The PDK used here is IHP SG13G2 with a modified .lib file: the timing, capacitance and power values were changed, while the .lef, .gds and wire RC files are unchanged. All results below are for the modified .lib, and differ from what the original PDK gives.

$ cat config.mk
export PLATFORM = ihp-sg13g2
export DESIGN_NAME = pwmin_capture
export DESIGN_NICKNAME = d
export VERILOG_FILES = /design/src/rtl/pwmin_pkg.sv /design/src/rtl/pwmin_channel.sv /design/src/rtl/pwmin_capture.sv
export SDC_FILE = /design/constraint.sdc
export NUM_CORES = 1
export LEC_CHECK = 0
export ABC_AREA = 1
export BUFFER_PORTS_ARGS = -buffer_cell sg13g2_buf_2
export CORE_MARGIN = 30
export CORE_UTILIZATION = 45
export DETAILED_ROUTE_END_ITERATION = 10
export LIB_FILES = /design/modified/sg13g2_stdcell_typ_1p20V_25C.lib
export MAX_ROUTING_LAYER = Metal4
export PLACE_DENSITY = 0.65
export SLEW_MARGIN = 5
export SYNTH_ARGS = -nofsm -noshare
export SYNTH_HDL_FRONTEND = slang
export SYNTH_SLANG_ARGS = --single-unit
export TNS_END_PERCENT = 20
$ cat constraint.sdc
create_clock -name clk -period 4.1 [get_ports clk]
set_clock_uncertainty 0.05 [all_clocks]
set_input_delay 0 -clock clk [delete_from_list [all_inputs] [get_ports clk]]
set_output_delay 0 -clock clk [all_outputs]
set_load 0.02 [all_outputs]
$ cat src/rtl/pwmin_pkg.sv
// -----------------------------------------------------------------------------
// pwmin_pkg
// Shared definitions for the PWM input capture block.
//   pwmin_state_e : per-channel measurement state
//                   WAIT - no reference rise yet (after reset or a timeout)
//                   MEAS - a rise has been seen, the cycle counter is running
//   FILT_CNT_W    : width of the glitch-filter run counter; wide enough for
//                   FILTER values up to 15
// -----------------------------------------------------------------------------
package pwmin_pkg;

  typedef enum logic {
    WAIT = 1'b0,
    MEAS = 1'b1
  } pwmin_state_e;

  localparam int unsigned FILT_CNT_W = 4;

endpackage : pwmin_pkg

$ cat src/rtl/pwmin_channel.sv
// -----------------------------------------------------------------------------
// pwmin_channel
// One PWM input measurement channel.
//
// The raw input is synchronised with two flops, optionally inverted, and then
// passed through a run-length filter. The filter accepts a new level only after
// FILTER consecutive samples disagree with the current level. Rises and falls
// of the filtered level drive a two-state measurement FSM. That FSM counts clk
// cycles between rises (period) and from a rise to the following fall (high).
//
// Ports
//   clk       in   system clock, rising edge
//   rst_n     in   asynchronous active-low reset
//   sig_i     in   raw asynchronous PWM input
//   period_o  out  last measured period in clk cycles
//   high_o    out  high time of the same PWM cycle in clk cycles
//   valid_o   out  period_o/high_o hold a complete measurement
//   level_o   out  filtered (and optionally inverted) input level
//   state_o   out  current FSM state, for debug visibility
// -----------------------------------------------------------------------------
module pwmin_channel
  import pwmin_pkg::*;
#(
  parameter int unsigned WIDTH   = 16,
  parameter int unsigned FILTER  = 2,
  parameter int unsigned TIMEOUT = (2**WIDTH) - 1,
  parameter bit          INVERT  = 1'b0
) (
  input  logic             clk,
  input  logic             rst_n,
  input  logic             sig_i,
  output logic [WIDTH-1:0] period_o,
  output logic [WIDTH-1:0] high_o,
  output logic             valid_o,
  output logic             level_o,
  output pwmin_state_e     state_o
);

  localparam logic [WIDTH-1:0]      TIMEOUT_CNT = WIDTH'(TIMEOUT);
  localparam logic [FILT_CNT_W-1:0] FILT_LAST   = FILT_CNT_W'(FILTER - 1);
  localparam logic [WIDTH-1:0]      CNT_ONE     = WIDTH'(1);

  // ---------------------------------------------------------------------------
  // Synchroniser and filter state
  // ---------------------------------------------------------------------------
  logic [1:0]            sync_q;
  logic                  sample;
  logic                  level_q;
  logic                  level_d;
  logic [FILT_CNT_W-1:0] run_q;
  logic [FILT_CNT_W-1:0] run_d;
  logic                  rise;
  logic                  fall;

  // ---------------------------------------------------------------------------
  // Measurement state
  // ---------------------------------------------------------------------------
  pwmin_state_e     state_q;
  logic [WIDTH-1:0] cnt_q;
  logic [WIDTH-1:0] hlat_q;
  logic [WIDTH-1:0] period_q;
  logic [WIDTH-1:0] high_q;
  logic             valid_q;

  always_ff @(posedge clk or negedge rst_n) begin
    if (!rst_n) begin
      sync_q  <= '0;
      level_q <= 1'b0;
      run_q   <= '0;
    end else begin
      sync_q  <= {sync_q[0], sig_i};
      level_q <= level_d;
      run_q   <= run_d;
    end
  end

  // The run counter counts disagreeing samples. The FILTER-th disagreeing
  // sample flips the level in the same cycle, so the counter only has to
  // reach FILTER-1. Any agreeing sample restarts the run from zero.
  always_comb begin
    sample  = sync_q[1] ^ INVERT;
    level_d = level_q;
    run_d   = '0;
    if (sample != level_q) begin
      if (run_q == FILT_LAST) begin
        level_d = sample;
      end else begin
        run_d = run_q + 1'b1;
      end
    end
  end

  // Edges are taken from the filtered level about to be registered. The FSM
  // therefore reacts on the same clk edge that makes the level change
  // visible on level_o. A single level bit cannot rise and fall at once.
  assign rise = level_d & ~level_q;
  assign fall = ~level_d & level_q;

  // ---------------------------------------------------------------------------
  // Measurement FSM
  // cnt_q is 1 on the edge that registers a rise and counts up from there.
  // The next rise therefore sees cnt_q equal to the number of cycles between
  // the two rises. It is bounded by TIMEOUT_CNT, which keeps it from wrapping.
  // ---------------------------------------------------------------------------
  always_ff @(posedge clk or negedge rst_n) begin
    if (!rst_n) begin
      state_q  <= WAIT;
      cnt_q    <= '0;
      hlat_q   <= '0;
      period_q <= '0;
      high_q   <= '0;
      valid_q  <= 1'b0;
    end else begin
      case (state_q)
        WAIT: begin
          // The first rise only opens a measurement window.
          if (rise) begin
            cnt_q   <= CNT_ONE;
            state_q <= MEAS;
          end
        end

        MEAS: begin
          if (fall) begin
            hlat_q <= cnt_q;
          end
          if (rise) begin
            // A rise wins over a simultaneous timeout.
            period_q <= cnt_q;
            high_q   <= hlat_q;
            valid_q  <= 1'b1;
            cnt_q    <= CNT_ONE;
          end else if (cnt_q == TIMEOUT_CNT) begin
            // Input stuck: drop the stale result and wait for a fresh rise.
            state_q  <= WAIT;
            cnt_q    <= '0;
            period_q <= '0;
            high_q   <= '0;
            valid_q  <= 1'b0;
          end else begin
            cnt_q <= cnt_q + 1'b1;
          end
        end

        default: begin
          state_q <= WAIT;
        end
      endcase
    end
  end

  assign period_o = period_q;
  assign high_o   = high_q;
  assign valid_o  = valid_q;
  assign level_o  = level_q;
  assign state_o  = state_q;

endmodule : pwmin_channel

$ cat src/rtl/pwmin_capture.sv
// -----------------------------------------------------------------------------
// pwmin_capture
// Multi-channel PWM input capture. Each channel independently measures the
// period and high time of its PWM input in clk cycles. Each channel also
// reports its filtered level. Results are packed with channel i in bits
// [i*WIDTH +: WIDTH].
//
// Parameters
//   CHANNELS  number of independent channels (1..32)
//   WIDTH     width of period/high results
//   FILTER    consecutive stable samples needed to accept a level change (1..15)
//   TIMEOUT   cycles without a rise before a channel is invalidated
//             (2 .. 2**WIDTH-1)
//   INVERT    per-channel input inversion mask
//
// Ports
//   clk       in   system clock, rising edge
//   rst_n     in   asynchronous active-low reset
//   SIGNAL    in   asynchronous PWM inputs, one bit per channel
//   period    out  packed last measured periods
//   high      out  packed high times of the same PWM cycles
//   valid     out  per-channel "measurement complete" flags
//   level     out  per-channel filtered input levels
//   dbg_meas  out  per-channel debug view of the FSM: 1 = MEAS, 0 = WAIT
// -----------------------------------------------------------------------------
module pwmin_capture
  import pwmin_pkg::*;
#(
  parameter int unsigned         CHANNELS = 4,
  parameter int unsigned         WIDTH    = 16,
  parameter int unsigned         FILTER   = 2,
  parameter int unsigned         TIMEOUT  = (2**WIDTH) - 1,
  parameter logic [CHANNELS-1:0] INVERT   = '0
) (
  input  logic                      clk,
  input  logic                      rst_n,
  input  logic [CHANNELS-1:0]       SIGNAL,
  output logic [CHANNELS*WIDTH-1:0] period,
  output logic [CHANNELS*WIDTH-1:0] high,
  output logic [CHANNELS-1:0]       valid,
  output logic [CHANNELS-1:0]       level,
  output logic [CHANNELS-1:0]       dbg_meas
);

  pwmin_state_e ch_state [CHANNELS];

  for (genvar i = 0; i < CHANNELS; i++) begin : g_ch
    pwmin_channel #(
      .WIDTH   (WIDTH),
      .FILTER  (FILTER),
      .TIMEOUT (TIMEOUT),
      .INVERT  (INVERT[i])
    ) u_ch (
      .clk      (clk),
      .rst_n    (rst_n),
      .sig_i    (SIGNAL[i]),
      .period_o (period[i*WIDTH +: WIDTH]),
      .high_o   (high[i*WIDTH +: WIDTH]),
      .valid_o  (valid[i]),
      .level_o  (level[i]),
      .state_o  (ch_state[i])
    );

    assign dbg_meas[i] = (ch_state[i] == MEAS);
  end

endmodule : pwmin_capture

$ cat ihp-sg13g2_excerpts/config.mk
# From ihp-sg13g2/config.mk (excerpt)
# A value set with ?= is a default, which the design's own settings replace.
export DONT_USE_CELLS += \
sg13g2_lgcp_1 \
sg13g2_sighold \
sg13g2_slgcp_1 \
sg13g2_dfrbp_2
export CORE_MARGIN ?= 17.5
export PLACE_DENSITY ?= 0.65
export MIN_ROUTING_LAYER    ?= Metal2
export MAX_ROUTING_LAYER    ?= Metal5
$ cat ihp-sg13g2_excerpts/tech.lef
# From ihp-sg13g2/lef/sg13g2_tech.lef (excerpt)
LAYER Metal1
  TYPE ROUTING ;
  DIRECTION HORIZONTAL ;
  PITCH 0.42 ;
  WIDTH 0.16 ;
END Metal1
LAYER Metal2
  TYPE ROUTING ;
  DIRECTION VERTICAL ;
  PITCH 0.48 ;
  WIDTH 0.20 ;
END Metal2
LAYER Metal3
  TYPE ROUTING ;
  DIRECTION HORIZONTAL ;
  PITCH 0.42 ;
  WIDTH 0.20 ;
END Metal3
LAYER Metal4
  TYPE ROUTING ;
  DIRECTION VERTICAL ;
  PITCH 0.48 ;
  WIDTH 0.20 ;
END Metal4
LAYER Metal5
  TYPE ROUTING ;
  DIRECTION HORIZONTAL ;
  PITCH 0.42 ;
  WIDTH 0.20 ;
END Metal5
# From ihp-sg13g2/lef/sg13g2_stdcell.lef (excerpt)
SITE CoreSite
  CLASS CORE ;
  SIZE 0.48 BY 3.78 ;
END CoreSite
$ cat ihp-sg13g2_excerpts/setRC.tcl
# From ihp-sg13g2/setRC.tcl (excerpt)
# Resistance in kohm and capacitance in pF, per um of wire. Final timing uses extracted values instead.
set_layer_rc -layer Metal2 -resistance 2.53519E-03 -capacitance 1.69121E-04
set_layer_rc -layer Metal3 -resistance 1.54329E-03 -capacitance 1.82832E-04
set_layer_rc -layer Metal4 -resistance 6.31424E-04 -capacitance 1.66454E-04
set_layer_rc -layer Metal5 -resistance 6.84051E-04 -capacitance 8.57431E-05
set_wire_rc -signal -resistance 2.07259E-03 -capacitance 1.73072E-04
set_wire_rc -clock -resistance 2.48603E-03 -capacitance 1.44812E-04
$ cat ihp-sg13g2_excerpts/modified/cells.lib
/* modified .lib (not the original values) */
/* Excerpt of the modified library that the flow read. It holds, for a selection of cell families,
   the type with the most total area after synthesis of the first run. Some cells of the worst setup
   path after synthesis of the first run are included. Some of that path's arcs have their delay
   table, with only the index points near the path's slews and loads. The other tables are samples,
   cut to their first index points. Other cells, attributes and tables are omitted. */
/* /design/modified/sg13g2_stdcell_typ_1p20V_25C.lib (modified) */
library (sg13g2_stdcell_typ_1p20V_25C) {
  delay_model : table_lookup;
  capacitive_load_unit (1,pf);
  leakage_power_unit : "1pW";
  time_unit : "1ns";
  voltage_unit : "1V";
  nom_voltage : 1.2;
  power_lut_template (POWER_7x7ds1) {
    variable_1 : input_transition_time;
    variable_2 : total_output_net_capacitance;
  }
  lu_table_template (TIMING_DELAY_7x7ds1) {
    variable_1 : input_net_transition;
    variable_2 : total_output_net_capacitance;
  }
  power_lut_template (passive_POWER_7x1ds1) {
    variable_1 : input_transition_time;
  }
  cell (sg13g2_a22oi_1) {
    area : 10.8486;
    cell_leakage_power : 149.974;
    pin (Y) {
      direction : "output";
      function : "!((A1*A2)+(B1*B2))";
      timing () {
        related_pin : "A1";
        timing_sense : negative_unate;
        timing_type : combinational;
        cell_rise (TIMING_DELAY_7x7ds1) {
          index_1 ("0.0186, 0.0966, 0.174");
          index_2 ("0.001, 0.0234, 0.039");
          values ( \
            "0.0492085, 0.16885, 0.250924", \
            "0.0746455, 0.199159, 0.281572", \
            "0.089772, 0.224387, 0.307537" \
          );
        }
      }
    }
    pin (A1) {
      direction : "input";
      capacitance : 0.00282429;
      rise_capacitance : 0.00280332;
      fall_capacitance : 0.00284525;
    }
    pin (A2) {
      direction : "input";
      capacitance : 0.00281708;
      rise_capacitance : 0.00286382;
      fall_capacitance : 0.00277034;
    }
    pin (B1) {
      direction : "input";
      capacitance : 0.00276446;
      rise_capacitance : 0.0028893;
      fall_capacitance : 0.00263964;
    }
    pin (B2) {
      direction : "input";
      capacitance : 0.002744;
      rise_capacitance : 0.0028017;
      fall_capacitance : 0.00268632;
    }
  }
  cell (sg13g2_and3_1) {
    area : 12.7008;
    cell_leakage_power : 124.663;
    pin (X) {
      direction : "output";
      function : "(A*B*C)";
      timing () {
        related_pin : "A";
        timing_sense : positive_unate;
        timing_type : combinational;
        cell_rise (TIMING_DELAY_7x7ds1) {
          index_1 ("0.0186, 0.0966, 0.174");
          index_2 ("0.001, 0.0234");
          values ( \
            "0.128558, 0.236676", \
            "0.174031, 0.28288", \
            "0.207134, 0.318178" \
          );
        }
      }
    }
    pin (A) {
      direction : "input";
      capacitance : 0.00200322;
      rise_capacitance : 0.00199759;
      fall_capacitance : 0.00200884;
    }
    pin (B) {
      direction : "input";
      capacitance : 0.00198638;
      rise_capacitance : 0.00201966;
      fall_capacitance : 0.00195311;
    }
    pin (C) {
      direction : "input";
      capacitance : 0.00199276;
      rise_capacitance : 0.00203552;
      fall_capacitance : 0.00195;
    }
  }
  cell (sg13g2_buf_1) {
    area : 7.2576;
    cell_leakage_power : 67.2934;
    pin (X) {
      direction : "output";
      function : "A";
    }
    pin (A) {
      direction : "input";
      capacitance : 0.00172018;
      rise_capacitance : 0.00174247;
      fall_capacitance : 0.00169788;
    }
  }
  cell (sg13g2_buf_8) {
    area : 23.5872;
    pin (X) {
      direction : "output";
      function : "A";
      timing () {
        related_pin : "A";
        timing_sense : positive_unate;
        timing_type : combinational;
        cell_rise (TIMING_DELAY_7x7ds1) {
          index_1 ("0.0186, 0.0966");
          index_2 ("0.001, 0.1872, 0.312");
          values ( \
            "0.0553117, 0.127424, 0.170852", \
            "0.0927417, 0.166018, 0.209299" \
          );
        }
      }
    }
    pin (A) {
      direction : "input";
      capacitance : 0.00650999;
      rise_capacitance : 0.00661873;
      fall_capacitance : 0.00640127;
    }
  }
  cell (sg13g2_dfrbpq_1) {
    area : 48.9888;
    cell_leakage_power : 428.833;
    pin (Q) {
      direction : "output";
      function : "IQ";
      timing () {
        related_pin : "CLK";
        timing_sense : non_unate;
        timing_type : rising_edge;
        cell_rise (TIMING_DELAY_7x7ds1) {
          index_1 ("0.0186, 0.0966");
          index_2 ("0.001, 0.0234");
          values ( \
            "0.135991, 0.192754", \
            "0.168678, 0.225941" \
          );
        }
      }
    }
    pin (CLK) {
      direction : "input";
      capacitance : 0.00202187;
      rise_capacitance : 0.00216763;
      fall_capacitance : 0.00185181;
      internal_power () {
        rise_power (passive_POWER_7x1ds1) {
          index_1 ("0.0186, 0.0966");
          values ( \
            "0.00950025, 0.00916803" \
          );
        }
      }
    }
    pin (D) {
      direction : "input";
      capacitance : 0.00103632;
      rise_capacitance : 0.00102896;
      fall_capacitance : 0.0010437;
    }
    pin (RESET_B) {
      direction : "input";
      capacitance : 0.00371326;
      rise_capacitance : 0.00372051;
      fall_capacitance : 0.00370722;
    }
    ff (IQ,IQN) {
      clear : "RESET_B'";
      clocked_on : "CLK";
      next_state : "D";
    }
  }
  cell (sg13g2_inv_1) {
    area : 5.4432;
    cell_leakage_power : 49.7725;
    pin (Y) {
      direction : "output";
      function : "!(A)";
      internal_power () {
        related_pin : "A";
        rise_power (POWER_7x7ds1) {
          index_1 ("0.0186, 0.0966");
          index_2 ("0.001, 0.0234, 0.039");
          values ( \
            "0.00103249, 0.00132772, 0.00132366", \
            "0.00103219, 0.00116338, 0.00121551" \
          );
        }
      }
    }
    pin (A) {
      direction : "input";
      capacitance : 0.00197854;
      rise_capacitance : 0.00201425;
      fall_capacitance : 0.00194284;
    }
  }
  cell (sg13g2_inv_4) {
    area : 10.8864;
    pin (Y) {
      direction : "output";
      function : "!(A)";
      timing () {
        related_pin : "A";
        timing_sense : negative_unate;
        timing_type : combinational;
        cell_rise (TIMING_DELAY_7x7ds1) {
          index_1 ("0.0966, 0.174, 0.3294");
          index_2 ("0.001, 0.0936");
          values ( \
            "0.0270274, 0.110337", \
            "0.0330347, 0.139496", \
            "0.0399804, 0.184608" \
          );
        }
      }
    }
    pin (A) {
      direction : "input";
      capacitance : 0.00774256;
      rise_capacitance : 0.00788139;
      fall_capacitance : 0.00760366;
    }
  }
  cell (sg13g2_mux2_1) {
    area : 18.144;
    cell_leakage_power : 135.486;
    pin (X) {
      direction : "output";
      function : "(!S*A0)+(S*A1)";
      timing () {
        related_pin : "A0";
        timing_sense : positive_unate;
        timing_type : combinational;
        cell_rise (TIMING_DELAY_7x7ds1) {
          index_1 ("0.0186, 0.0966");
          index_2 ("0.001, 0.0234, 0.039");
          values ( \
            "0.0940926, 0.1782, 0.231068", \
            "0.136389, 0.220893, 0.273875" \
          );
        }
      }
    }
    pin (A0) {
      direction : "input";
      capacitance : 0.00250249;
      rise_capacitance : 0.00254071;
      fall_capacitance : 0.00246427;
    }
    pin (A1) {
      direction : "input";
      capacitance : 0.00259615;
      rise_capacitance : 0.00263421;
      fall_capacitance : 0.00255809;
    }
    pin (S) {
      direction : "input";
      capacitance : 0.00454528;
      rise_capacitance : 0.00458693;
      fall_capacitance : 0.00450363;
    }
  }
  cell (sg13g2_nand2_1) {
    area : 7.2576;
    cell_leakage_power : 86.9328;
    pin (Y) {
      direction : "output";
      function : "!(A*B)";
      internal_power () {
        related_pin : "B";
        rise_power (POWER_7x7ds1) {
          index_1 ("0.0186, 0.0966");
          index_2 ("0.001, 0.0234");
          values ( \
            "0.0013427, 0.00144426", \
            "0.0012377, 0.00135056" \
          );
        }
      }
    }
    pin (A) {
      direction : "input";
      capacitance : 0.00274163;
      rise_capacitance : 0.00278126;
      fall_capacitance : 0.00270201;
    }
    pin (B) {
      direction : "input";
      capacitance : 0.00282921;
      rise_capacitance : 0.00294123;
      fall_capacitance : 0.00271719;
    }
  }
  cell (sg13g2_nand2_2) {
    area : 10.8864;
    pin (Y) {
      direction : "output";
      function : "!(A*B)";
      timing () {
        related_pin : "A";
        timing_sense : negative_unate;
        timing_type : combinational;
        cell_fall (TIMING_DELAY_7x7ds1) {
          index_1 ("0.0186, 0.0966, 0.174");
          index_2 ("0.001, 0.0468, 0.078");
          values ( \
            "0.0322004, 0.149045, 0.226183", \
            "0.0564505, 0.197067, 0.275142", \
            "0.0701329, 0.238778, 0.321642" \
          );
        }
      }
      timing () {
        related_pin : "B";
        timing_sense : negative_unate;
        timing_type : combinational;
        cell_fall (TIMING_DELAY_7x7ds1) {
          index_1 ("0.0186, 0.0966");
          index_2 ("0.001, 0.0468, 0.078");
          values ( \
            "0.0389062, 0.154495, 0.231625", \
            "0.0665324, 0.197377, 0.275339" \
          );
        }
      }
    }
    pin (A) {
      direction : "input";
      capacitance : 0.00531204;
      rise_capacitance : 0.00540001;
      fall_capacitance : 0.00522408;
    }
    pin (B) {
      direction : "input";
      capacitance : 0.00542747;
      rise_capacitance : 0.00565469;
      fall_capacitance : 0.00520025;
    }
  }
  cell (sg13g2_nor2_1) {
    area : 7.2576;
    cell_leakage_power : 68.8265;
    pin (Y) {
      direction : "output";
      function : "!(A+B)";
    }
    pin (A) {
      direction : "input";
      capacitance : 0.00237173;
      rise_capacitance : 0.0023495;
      fall_capacitance : 0.00239396;
    }
    pin (B) {
      direction : "input";
      capacitance : 0.00227687;
      rise_capacitance : 0.00233436;
      fall_capacitance : 0.00221937;
    }
  }
  cell (sg13g2_nor2_2) {
    area : 10.8864;
    pin (Y) {
      direction : "output";
      function : "!(A+B)";
      timing () {
        related_pin : "A";
        timing_sense : negative_unate;
        timing_type : combinational;
        cell_rise (TIMING_DELAY_7x7ds1) {
          index_1 ("0.0186, 0.0966");
          index_2 ("0.001, 0.0234");
          values ( \
            "0.0579101, 0.156118", \
            "0.0922103, 0.20124" \
          );
        }
      }
      timing () {
        related_pin : "B";
        timing_sense : negative_unate;
        timing_type : combinational;
        cell_rise (TIMING_DELAY_7x7ds1) {
          index_1 ("0.0186, 0.0966, 0.174");
          index_2 ("0.001, 0.0234");
          values ( \
            "0.0456595, 0.145996", \
            "0.0758298, 0.195866", \
            "0.0913546, 0.237571" \
          );
        }
      }
    }
    pin (A) {
      direction : "input";
      capacitance : 0.00452659;
      rise_capacitance : 0.00449093;
      fall_capacitance : 0.00456225;
    }
    pin (B) {
      direction : "input";
      capacitance : 0.00437137;
      rise_capacitance : 0.00448587;
      fall_capacitance : 0.00425686;
    }
  }
  cell (sg13g2_o21ai_1) {
    area : 9.072;
    cell_leakage_power : 89.9144;
    pin (Y) {
      direction : "output";
      function : "!((A1+A2)*B1)";
      timing () {
        related_pin : "A1";
        timing_sense : negative_unate;
        timing_type : combinational;
        cell_rise (TIMING_DELAY_7x7ds1) {
          index_1 ("0.0186, 0.0966, 0.174");
          index_2 ("0.001, 0.0234");
          values ( \
            "0.0668415, 0.223627", \
            "0.0953483, 0.256032", \
            "0.113884, 0.283765" \
          );
        }
      }
    }
    pin (A1) {
      direction : "input";
      capacitance : 0.00357384;
      rise_capacitance : 0.00367203;
      fall_capacitance : 0.00347566;
    }
    pin (A2) {
      direction : "input";
      capacitance : 0.00354104;
      rise_capacitance : 0.00373919;
      fall_capacitance : 0.00334288;
    }
    pin (B1) {
      direction : "input";
      capacitance : 0.00340221;
      rise_capacitance : 0.0034976;
      fall_capacitance : 0.00330682;
    }
  }
  cell (sg13g2_xnor2_1) {
    area : 14.5152;
    cell_leakage_power : 194.767;
    pin (Y) {
      direction : "output";
      function : "!(A^B)";
      timing () {
        related_pin : "A";
        timing_sense : non_unate;
        timing_type : combinational;
        cell_rise (TIMING_DELAY_7x7ds1) {
          index_1 ("0.0186, 0.0966, 0.174");
          index_2 ("0.001, 0.0234");
          values ( \
            "0.0723468, 0.247932", \
            "0.108977, 0.290715", \
            "0.131733, 0.327668" \
          );
        }
      }
    }
    pin (A) {
      direction : "input";
      capacitance : 0.00539692;
      rise_capacitance : 0.00542878;
      fall_capacitance : 0.00536506;
    }
    pin (B) {
      direction : "input";
      capacitance : 0.00488478;
      rise_capacitance : 0.00490523;
      fall_capacitance : 0.00486433;
    }
  }
}
# results with the modified .lib
After elaboration in Yosys (flattened, before gate mapping)
Cells that the tools add are included.

Logic and storage cells: 160. Bits in read-only memories: 0. Bits of input ports: 6. Register bits after elaboration: 292. Bits in latches: 0. RAM bits: 0. Memories kept: 0. Output and inout port bits: 140.

Equal/unequal tests: 16. Reductions and logical operators: 12. Add/sub/neg operators: 8. Shift operators: 0. $lt $le $gt $ge: 0. Bitwise gates (word level): 20. Multipliers: 0. Divide/modulo/power cells: 0. Multiplexer cells: 68.

Operator list (count): $mux W16 (24); $pmux W16 S2 (4); $add A16 B1 Y16 const B (4); $eq A16 B16 Y1 const B (4); $mux W4 (8); $mux W1 (28); $add A4 B1 Y4 const B (4); $eq A4 B1 Y1 const B (4); $reduce_and A2 Y1 (8); $not A1 Y1 (12); $and A1 B1 Y1 (8); $ne A2 B1 Y1 const B (4); $pmux W1 S2 (4); $reduce_bool A2 Y1 (4); $ne A1 B1 Y1 (4).

Depth between registers and ports, before layout
Gate-level depths: netlist of the first run.

Depth in word-level cells: 6. Mapped depth: 13. Depth with buffers taken out: 12.

Hierarchy
From an unflattened synthesis of the first run, not the netlist that was laid out.

Cell total of the unflattened synthesis: 1152. Area total of the unflattened synthesis: 21441.4 um^2.

By module, submodules not included: pwmin_channel (instances 4, area an instance 5360.3 um^2, cells an instance 288, sequential area each 3576.2 um^2).

Least setup slack after synthesis of the first run
Ideal clock, no wire load.

Kind: reg-to-reg. From: register g_ch[0].u_ch.cnt_q[0]. To: register g_ch[0].u_ch.cnt_q[12]. Stages on the path, launching flop included: 14. Data arrival time: 1.189 ns. Required time: 3.952 ns. Clock period less this slack: 1.338 ns. Path slack: 2.762 ns. Path buffers: 1. Setup time: 0.098 ns. Cell sequence: dfrbpq_1 buf_8 nand2_2 nor2_2 nand4_1 nor2_2 nand3_1 inv_4 nand2_2 nor2_2 inv_2 nand2_2 nand2_2 inv_2.

Cells in the longest elaborated chain, start to end: 4. Elaborated cells between the ends (all ways): 5. Those cells by class: 1 x add/sub; 1 x eq/ne; 3 x mux.

Ends and longest elaborated chain: start: declaration (RTL line pwmin_channel.sv:59) `logic [WIDTH-1:0] cnt_q;`; start signal: assignment (RTL line pwmin_channel.sv:141) `cnt_q <= cnt_q + 1'b1;`; $add A16 B1 Y16 or $eq A16 B16 Y1 (tied branches) (RTL line pwmin_channel.sv:141, pwmin_channel.sv:133); $mux W16 * (RTL line pwmin_channel.sv:133) `end else if (cnt_q == TIMEOUT_CNT) begin`; $mux W16 * (RTL line pwmin_channel.sv:127) `if (rise) begin`; $pmux W16 S2 * (RTL line pwmin_channel.sv:114) `case (state_q)`.

Mark *: on every way between the ends. The rest lies on a longest branch, timed or not. A chain may end at the register's enable or synchronous reset.

Final worst setup path of the first run
From: register g_ch[2].u_ch.run_q[3]. To: register g_ch[2].u_ch.high_q[1].

Cells in the longest elaborated chain, start to end: 6. Elaborated cells between the ends (all ways): 7. Those cells by class: 1 x eq/ne; 3 x mux; 1 x bitwise; 2 x reduce/logical.

Ends and longest elaborated chain: start: declaration (RTL line pwmin_channel.sv:50) `logic [FILT_CNT_W-1:0] run_q;`; start signal: assignment (RTL line pwmin_channel.sv:73) `run_q <= run_d;`; $eq A4 B1 Y1 * (RTL line pwmin_channel.sv:85) `if (run_q == FILT_LAST) begin`; $mux W1 * (RTL line pwmin_channel.sv:85); $mux W1 * (RTL line pwmin_channel.sv:84) `if (sample != level_q) begin`; $and A1 B1 Y1 * (RTL line pwmin_channel.sv:96) `assign rise = level_d & ~level_q;`; $reduce_bool A2 Y1 (no source line); $reduce_and A2 Y1 (no source line); end signal: assignment (RTL line pwmin_channel.sv:130) `high_q <= hlat_q;`; end: declaration (RTL line pwmin_channel.sv:62) `logic [WIDTH-1:0] high_q;`.

Marks and branches as above.

Cells and area after synthesis of the first run, for the excerpt's cell types
Instances and area: dfrbpq_1 (count 292, area 14304.7 um^2); inv_1 (count 257, area 1398.9 um^2); nand2_1 (count 149, area 1081.4 um^2); a22oi_1 (count 96, area 1041.5 um^2); nor2_1 (count 88, area 638.7 um^2); buf_1 (count 65, area 471.7 um^2); mux2_1 (count 19, area 344.7 um^2); xnor2_1 (count 8, area 116.1 um^2); o21ai_1 (count 12, area 108.9 um^2); nand2_2 (count 9, area 98.0 um^2); nor2_2 (count 7, area 76.2 um^2); and3_1 (count 4, area 50.8 um^2); buf_8 (count 1, area 23.6 um^2); inv_4 (count 1, area 10.9 um^2); other types (14) (count 240, area 2260.7 um^2); total (count 1248, area 22026.8 um^2).

Cell delays on the worst setup path before layout of the first run
Ideal clock, no wire load.

Kind: reg-to-reg. Launch clock arrival: 0.0000 ns.

Arcs: dfrbpq_1 (timing arc CLK->Q, transitions rise->rise, input transition 0.0000 ns, fanout 1, load 0.0066 pF, cell delay 0.1424 ns); buf_8 (timing arc A->X, transitions rise->rise, input transition 0.0337 ns, fanout 5, load 0.0160 pF, cell delay 0.0684 ns); nand2_2 (timing arc A->Y, transitions rise->fall, input transition 0.0220 ns, fanout 3, load 0.0089 pF, cell delay 0.0535 ns); nor2_2 (timing arc A->Y, transitions fall->rise, input transition 0.0486 ns, fanout 2, load 0.0055 pF, cell delay 0.0919 ns); nand4_1 (timing arc A->Y, transitions rise->fall, input transition 0.0670 ns, fanout 3, load 0.0097 pF, cell delay 0.1675 ns); nor2_2 (timing arc B->Y, transitions fall->rise, input transition 0.1690 ns, fanout 3, load 0.0076 pF, cell delay 0.1327 ns); nand3_1 (timing arc A->Y, transitions rise->fall, input transition 0.1093 ns, fanout 4, load 0.0153 pF, cell delay 0.1951 ns); inv_4 (timing arc A->Y, transitions fall->rise, input transition 0.1807 ns, fanout 3, load 0.0109 pF, cell delay 0.0449 ns); nand2_2 (timing arc A->Y, transitions rise->fall, input transition 0.0383 ns, fanout 2, load 0.0070 pF, cell delay 0.0543 ns); nor2_2 (timing arc B->Y, transitions fall->rise, input transition 0.0426 ns, fanout 3, load 0.0095 pF, cell delay 0.0952 ns); inv_2 (timing arc A->Y, transitions rise->fall, input transition 0.0891 ns, fanout 2, load 0.0079 pF, cell delay 0.0389 ns); nand2_2 (timing arc A->Y, transitions fall->rise, input transition 0.0264 ns, fanout 1, load 0.0056 pF, cell delay 0.0340 ns); nand2_2 (timing arc B->Y, transitions rise->fall, input transition 0.0322 ns, fanout 1, load 0.0038 pF, cell delay 0.0510 ns); inv_2 (timing arc A->Y, transitions fall->rise, input transition 0.0393 ns, fanout 1, load 0.0010 pF, cell delay 0.0192 ns).

Data arrival time: 1.1892 ns. Required time: 3.9516 ns. Path slack: 2.7624 ns.

# results with the modified .lib
==> impl_metrics.sql, run 1 <==
INSERT INTO impl_metrics (metric_group, metric, value, unit) VALUES
('power', 'cellPowerDensity', '303', 'nW/um2'),
('global_route', 'grt_usage', '0.0855', ''),
('worst_setup_path', 'critPathBufInv', '3', ''),
('global_route', 'grt_pass1_wl', '59.8', 'mm'),
('timing', 'finalCritPeriodShare', '0.470', ''),
('clock_network', 'ctsResizeCount', '0', ''),
('synthesis', 'yosysSeqAreaShare', '0.649', ''),
('global_route', 'grt_max_degree', '9', ''),
('worst_hold_path', 'worst_hold_path_startpoint', 'g_ch[0].u_ch.sync_q[0]', ''),
('synthesis', 'synth_top_area_cell', 'sg13g2_dfrbpq_1', ''),
('synthesis', 'postSynth.topFlopCell', 'sg13g2_dfrbpq_1', ''),
('power', 'vdd_ir_drop_max', '5850', 'uV'),
('synthesis', 'cell_types_with_the_largest_area_share_after_synthesis', 'sg13g2_dfrbpq_1, sg13g2_inv_1, sg13g2_nand2_1', ''),
('layout', 'nNetsFinal', '1478', ''),
('synthesis', 'most_numerous_cell_in_the_yosys_netlist', 'sg13g2_dfrbpq_1', ''),
('synthesis', 'synth_area', '22000', 'um2'),
('worst_setup_path', 'worstPathCellList', 'nor2_1, and3_1, nand2_1, nor2b_1, a21oi_1, buf_1, buf_1, a22oi_1, inv_1', ''),
('timing', 'drv_slew', '0', ''),
('worst_setup_path', 'crit_type', 'reg2reg', ''),
('floorplan', 'placeableCoreArea', '48400', 'um2'),
('layout', 'areaGrowthSynthToFinish', '16.1', '%'),
('floorplan', 'n_tap_cell', '0', ''),
('floorplan', 'die_h', '281', 'um'),
('synthesis', 'synth-warning-count', '1', ''),
('global_route', 'grt_pass1_vias', '9218', ''),
('timing', 'timing.max_slew.rel_slack', '0.714', ''),
('timing', 'final_hold_viols', '0', ''),
('drt', 'remaining_drc_errors', '0', ''),
('worst_setup_path', 'start_kind', 'flop', ''),
('worst_setup_path', 'critical_path.endpoint_type', 'flop', ''),
('run', 'cap_violations', '0', ''),
('drt', 'route.vias.total', '8635', ''),
('worst_setup_path', 'cp_slowest_cell', 'sg13g2_nor2b_1', ''),
('synthesis', 'post_synth_num_cell_types', '28', ''),
('power', 'p_total', '7.76', 'mW'),
('placed_design', 'gp_congestion', '0.638', ''),
('synthesis', 'syn_inst', '1248', ''),
('floorplan', 'floorplan.initialDensity', '0.455', ''),
('placed_design', 'post-dp-hpwl', '29.0', 'mm'),
('timing', 'maxClockFrequency', '519', 'MHz'),
('run_status', 'status', 'complete, no violations', ''),
('worst_setup_path', 'path_delay_family', 'simple AND/OR/NAND/NOR gates', ''),
('worst_hold_path', 'hold_class', 'reg2reg', ''),
('layout', 'fin_util', '0.528', ''),
('floorplan', 'top_level_ports', '146', ''),
('global_route', 'grt_antenna_before_repair', '0', ''),
('worst_setup_path', 'worst-endpoint-arrival', '2.05', 'ns'),
('floorplan', 'fp.dieArea', '79100', 'um2'),
('timing', 'pins_over_their_fanout_limit', '0', ''),
('worst_setup_path', 'critical_path.max_stage_delay', '0.41', 'ns'),
('synthesis', 'ys_ff_latch', '292', ''),
('layout', 'drive_gt1_frac', '0.147', ''),
('timing', 'tightestPinTransition', '0.717', 'ns'),
('timing', 'setup_tns', '0', 'ns'),
('clock_network', 'clk_latency', '0.28', 'ns'),
('drt', 'post_drt_wl_per_cell', '25.6', 'um'),
('worst_setup_path', 'rr_startpoint', 'g_ch[2].u_ch.run_q[3]', ''),
('timing', 'worst_slack', '2.17', 'ns'),
('clock_network', 'cts.reportedPaths.clkPinSlew', '0.02', 'ns'),
('placed_design', 'preCtsSetupSlack', '2.18', 'ns'),
('clock_network', 'clock_buffer_depth', '3', ''),
('drt', 'first_pass_iteration_count_of_the_detailed_router', '6', ''),
('floorplan', 'chipWidth', '281', 'um'),
('clock_network', 'cts-root-buf', 'sg13g2_buf_8', ''),
('drt', 'ant_nets', '0', ''),
('worst_setup_path', 'cell_repeated_most_along_the_worst_path', 'sg13g2_buf_1', ''),
('placed_design', 'io_buffers', '145', ''),
('clock_network', 'clock_sink_count', '292', ''),
('floorplan', 'std_cell_rows', '58', ''),
('worst_setup_path', 'required', '4.22', 'ns'),
('drt', 'detailedRoute.firstIterationViolations', '275', '');
[timing repair]
item / in CTS / in global routing
hold endpoints to repair: 7 / 0
hold buffers: 5 / 0
setup buffers: 0 / 0
[metrics by stage]
stage | hold WS, ns | area (um2) | cells
finish | 0.111 | 25600 | 1474
global route | 0.0902 | 25600 | 1474
CTS | 0.0931 | 25600 | 1474
detailed placement | 0.0354 | 23500 | 1419
global placement | 0.0357 | 23500 | 1419
floorplan | -0.0220 | 22000 | 1248
[cell families (layout without fill, tap and decap cells)]
group | after synthesis | count (layout) | synth area share
simple gates | 387 | 387 | 0.144
mux | 19 | 19 | 0.0157
compound gates | 195 | 195 | 0.0886
buf+inv | 347 | 573 | 0.0970
xor+xnor | 8 | 8 | 0.00527
flops | 292 | 292 | 0.649
[cells in the final DEF, fill, tap and decap left out]
cell type,netlist,routed
sg13g2_a21oi_1,85,85
sg13g2_a21oi_2,1,1
sg13g2_a221oi_1,1,1
sg13g2_a22oi_1,96,96
sg13g2_and3_1,4,4
sg13g2_buf_1,65,113
sg13g2_buf_16,0,40
sg13g2_buf_2,16,145
sg13g2_buf_8,1,9
sg13g2_dfrbpq_1,292,292
sg13g2_dlygate4sd3_1,0,5
sg13g2_inv_1,257,257
sg13g2_inv_2,2,2
sg13g2_inv_4,1,2
sg13g2_mux2_1,19,19
sg13g2_nand2_1,149,149
sg13g2_nand2_2,9,9
sg13g2_nand2b_1,5,5
sg13g2_nand3_1,78,78
sg13g2_nand3b_1,1,1
sg13g2_nand4_1,11,11
sg13g2_nor2_1,88,88
sg13g2_nor2_2,7,7
sg13g2_nor2b_1,3,3
sg13g2_nor3_1,24,24
sg13g2_nor3_2,2,2
sg13g2_nor4_1,6,6
sg13g2_o21ai_1,12,12
sg13g2_xnor2_1,8,8
[per-layer routing]
metal,wire (um),track usage,vias up
Metal5,0,-,-
Metal4,517,0.000268,0
Metal3,16800,0.101,81
Metal2,20400,0.151,3900
Metal1,-,-,4654
[area by class of cell]
class | instances | area (um2)
fillers | 2639 | 22800
multi-input cells | 609 | 5590
flip-flops and latches | 292 | 14300
clock inverters | 1 | 10.9
clock buffers | 49 | 2030
repair buffers | 263 | 2220
inverters | 260 | 1420
[path summary, 6_finish.rpt]
check                                            to  slack [ns]  cells after the start
setup / recovery             g_ch[2].u_ch.high_o[1]        2.17                      9
hold / removal               g_ch[0].u_ch.sync_q[1]        0.11                      0
setup reg to reg             g_ch[2].u_ch.high_o[1]        2.17                      9
hold reg to reg              g_ch[0].u_ch.sync_q[1]        0.11                      0
max in group asynchronous  g_ch[3].u_ch.period_o[0]        2.47                      8
min in group asynchronous    g_ch[1].u_ch.cnt_q[10]        0.25                      2
[state kept, by name, indices dropped and copies added, names as in the netlist]
signal              cells
g_ch.u_ch.cnt_q        64
g_ch.u_ch.high_o       64
g_ch.u_ch.hlat_q       64
g_ch.u_ch.period_o     64
g_ch.u_ch.run_q        16
g_ch.u_ch.sync_q        8
g_ch.u_ch.level_o       4
g_ch.u_ch.state_o       4
g_ch.u_ch.valid_o       4
[power by group]
group / total (mW) / internal, mW / switching [mW]
logic: 1.39 / 0.502 / 0.886
clock network: 1.70 / 1.04 / 0.659
registers: 4.67 / 4.34 / 0.331
Power figures use the tool's default switching activity.
==> run 2, diff against run 1 <==
ABC_AREA = 0   (was 1)
PLACE_DENSITY = 0.67   (was 0.65)
clock period = 1.6 ns   (was 4.1 ns; I/O delays follow)
# results with the modified .lib
==> run 2 against run 1 <==
  * Synthesized cell count increased by 1.8%
  * Design area increased by 7.3%
  * Via count increased by 5.9%
  * Cell count increased by 1.8%
  * Combinational power increased to 3.2 times the previous value
  * Sequential share of layout area decreased by 3.8 points
  * Hold slack got worse by 0.011 ns
  * Maximum frequency increased by 28%
  * Critical path depth decreased by 3
  * Critical endpoint is now g_ch[2].u_ch.period_o[4]
  * Largest cell class unchanged
==> impl_metrics.sql, run 2 <==
INSERT INTO impl_metrics (metric_group, metric, value, unit) VALUES
('worst_setup_path', 'critical_path.endpoint_type', 'flop', ''),
('timing', 'drv_slew', '0', ''),
('drt', 'wirelength', '41.7', 'mm'),
('run_status', 'status', 'complete, no violations', ''),
('synthesis', 'postSynthNetCount', '1277', ''),
('floorplan', 'fp.dieArea', '85700', 'um2'),
('layout', 'drive_gt1_frac', '0.173', ''),
('worst_setup_path', 'cell_repeated_most_along_the_worst_path', 'sg13g2_buf_2', ''),
('timing', 'tightestPinTransition', '0.347', 'ns'),
('global_route', 'grt_antenna_before_repair', '0', ''),
('worst_setup_path', 'critical_path.max_stage_delay', '0.31', 'ns'),
('clock_network', 'cts.reportedPaths.clkPinSlew', '0.02', 'ns'),
('worst_setup_path', 'worstPathCellList', 'nand3_1, nor4_2, nor2b_2, buf_2, buf_2, o21ai_1', ''),
('clock_network', 'clk_latency', '0.28', 'ns'),
('floorplan', 'std_cell_rows', '61', ''),
('layout', 'most-common-layout-cells', 'sg13g2_dfrbpq_1, sg13g2_nor2_1, sg13g2_buf_1, sg13g2_buf_2, sg13g2_nand2_1', ''),
('floorplan', 'chipWidth', '293', 'um'),
('clock_network', 'clock_sink_count', '292', ''),
('clock_network', 'cts_tree', 'done', ''),
('floorplan', 'die_h', '293', 'um'),
('timing', 'min_period', '1.50', 'ns'),
('floorplan', 'floorplan.initialDensity', '0.455', ''),
('layout', 'nNetsFinal', '1505', ''),
('timing', 'maxClockFrequency', '666', 'MHz'),
('placed_design', 'gp_congestion', '0.623', ''),
('power', 'cellPowerDensity', '742', 'nW/um2'),
('synthesis', 'ys_ff_latch', '292', ''),
('global_route', 'grt_usage', '0.0868', ''),
('synthesis', 'synth_area', '24400', 'um2'),
('timing', 'worst_slack', '0.0982', 'ns'),
('timing', 'pins_over_their_fanout_limit', '0', ''),
('clock_network', 'cts.htree.levels', '3', ''),
('synthesis', 'syn_inst', '1271', ''),
('worst_setup_path', 'critical_path_peak_fanout', '8', ''),
('floorplan', 'n_tap_cell', '0', ''),
('placed_design', 'post-dp-hpwl', '31.8', 'mm'),
('synthesis', 'synth-warning-count', '1', ''),
('layout', 'fin_util', '0.512', ''),
('global_route', 'grt_pass1_wl', '65.3', 'mm'),
('drt', 'first_pass_iteration_count_of_the_detailed_router', '4', ''),
('worst_setup_path', 'cp_slowest_cell', 'sg13g2_nor4_2', ''),
('global_route', 'grt_pass1_vias', '9769', ''),
('synthesis', 'synth_top_area_cell', 'sg13g2_dfrbpq_1', ''),
('clock_network', 'cts-root-buf', 'sg13g2_buf_8', ''),
('placed_design', 'io_buffers', '145', ''),
('drt', 'route.vias.total', '9144', ''),
('run', 'cap_violations', '0', ''),
('power', 'total_leakage_power', '2020', 'nW'),
('drt', 'post_drt_wl_per_cell', '27.8', 'um'),
('floorplan', 'placeableCoreArea', '53600', 'um2'),
('drt', 'ant_nets', '0', ''),
('synthesis', 'yosysTopAreaCellShare', '0.586', ''),
('power', 'vdd_ir_drop_max', '8460', 'uV'),
('drt', 'detailedRoute.firstIterationViolations', '397', ''),
('worst_setup_path', 'crit_type', 'reg2reg', ''),
('worst_setup_path', 'path_delay_family', 'simple AND/OR/NAND/NOR gates', ''),
('timing', 'finalCritPeriodShare', '0.939', ''),
('placed_design', 'preCtsSetupSlack', '0.0778', 'ns'),
('clock_network', 'cts_inserted_buffers', '46', ''),
('synthesis', 'cell_types_with_the_largest_area_share_after_synthesis', 'sg13g2_dfrbpq_1, sg13g2_nor2_1, sg13g2_mux2_1', ''),
('synthesis', 'ys_top_cells_by_count', 'sg13g2_dfrbpq_1, sg13g2_nor2_1, sg13g2_nand2_1', ''),
('worst_setup_path', 'critPathBufInv', '2', ''),
('clock_network', 'clock_buffer_depth', '3', ''),
('synthesis', 'most_numerous_cell_in_the_yosys_netlist', 'sg13g2_dfrbpq_1', ''),
('drt', 'remaining_drc_errors', '0', ''),
('synthesis', 'post_synth_num_cell_types', '34', ''),
('timing', 'grt_setup_unrepaired', 'true', ''),
('layout', 'areaGrowthSynthToFinish', '12.5', '%'),
('timing', 'finalSetupViolCount', '0', ''),
('synthesis', 'avgSynthCellArea', '19.2', 'um2'),
('worst_setup_path', 'start_kind', 'flop', ''),
('worst_setup_path', 'required', '1.72', 'ns'),
('global_route', 'grt_max_degree', '9', ''),
('synthesis', 'yosysSeqAreaShare', '0.586', ''),
('timing', 'final_hold_viols', '0', ''),
('floorplan', 'top_level_ports', '146', ''),
('worst_setup_path', 'worst-endpoint-arrival', '1.62', 'ns'),
('timing', 'timing.max_slew.rel_slack', '0.861', ''),
('synthesis', 'postSynth.topFlopCell', 'sg13g2_dfrbpq_1', ''),
('drt', 'vias_per_cell', '6.09', ''),
('layout', 'antenna_cells_inserted', '0', ''),
('worst_hold_path', 'hold_class', 'in2async', ''),
('layout', 'layout.cells.most_common', 'sg13g2_dfrbpq_1', ''),
('global_route', 'overflow', '0', '');
## run 2: changes by cell type in the layout (fill, tap and decap cells not counted), sizes merged, moves of 32 or more
cell	previous run	this run
a21oi	86	44
a22oi	96	32
buf	307	385
inv	261	26
mux2	19	68
nand2	158	120
nand3	78	30
nor2	95	197
nor3	26	80
o21ai	12	44
## run 2: metal layers
layer / track usage / wire length [um] / vias up
Metal1: - / - / 4945
Metal2: 0.155 / 22800 / 4084
Metal3: 0.101 / 18400 / 115
Metal4: 0.000549 / 567 / 0
Metal5: - / 0 / -
## run 2: stage by stage
step	area (um2)	power [mW]	setup TNS (ns)	hold slack (ns)	instances
finish	27400	20.4	0	0.0998	1501
global route	27400	21.4	-0.00912	0.0782	1501
CTS	27400	20.6	0	0.0865	1499
detailed placement	25300	16.1	0	0.0351	1445
global placement	25300	16.0	0	0.0356	1445
floorplan	24400	14.6	0	-0.0220	1271
## run 2: cells by family (layout without fill, tap and decap cells)
group | Yosys count | count (layout) | share of synthesized area
mux | 68 | 68 | 0.0507
xor+xnor | 55 | 55 | 0.0327
simple gates | 535 | 535 | 0.195
buf+inv | 185 | 415 | 0.0789
flops | 292 | 292 | 0.586
compound gates | 136 | 136 | 0.0560
## run 2: final cells by class
cell class | instances | area [um2]
clock buffer | 49 | 2030
sequential | 292 | 14300
inverter | 25 | 136
fill | 2928 | 26100
timing repair buffer | 340 | 2800
multi-input combinational | 794 | 8170
clock inverter | 1 | 10.9
## run 2: final timing paths
check / start / end / slack [ns] / cells past startpoint
hold reg to reg: g_ch[3].u_ch.sync_q[0] / g_ch[3].u_ch.sync_q[1] / 0.12 / 0
min in group clk: g_ch[3].u_ch.sync_q[0] / g_ch[3].u_ch.sync_q[1] / 0.12 / 0
hold / removal: rst_n / g_ch[1].u_ch.sync_q[0] / 0.1 / 2
setup reg to reg: g_ch[2].u_ch.cnt_q[12] / g_ch[2].u_ch.period_o[4] / 0.1 / 6
setup / recovery: g_ch[2].u_ch.cnt_q[12] / g_ch[2].u_ch.period_o[4] / 0.1 / 6
max in group asynchronous: rst_n / g_ch[1].u_ch.high_o[7] / 0.91 / 4
## run 2: worst register-to-register path: cells and delay by family, from the launching register on
kind	cells	stage delay (ns)
simple gates	3	0.76
buf+inv	2	0.31
flops	1	0.19
compound gates	1	0.09
## run 2: repair_timing
| item | 4_1_cts | 5_1_grt |
|---|---|---|
| endpoints found under the setup margin | 0 | 64 |
| setup buffers | 0 | 2 |
| resized for setup | 0 | 6 |
| hold endpoints to repair | 4 | 0 |
| hold buffers | 4 | 0 |
## run 2: where the power goes
group | switching (mW) | total, mW | internal [mW]
combinational | 2.62 | 4.47 | 1.85
clock | 1.70 | 4.37 | 2.66
sequential | 0.764 | 11.5 | 10.8
total | 5.08 | 20.4 | 15.3
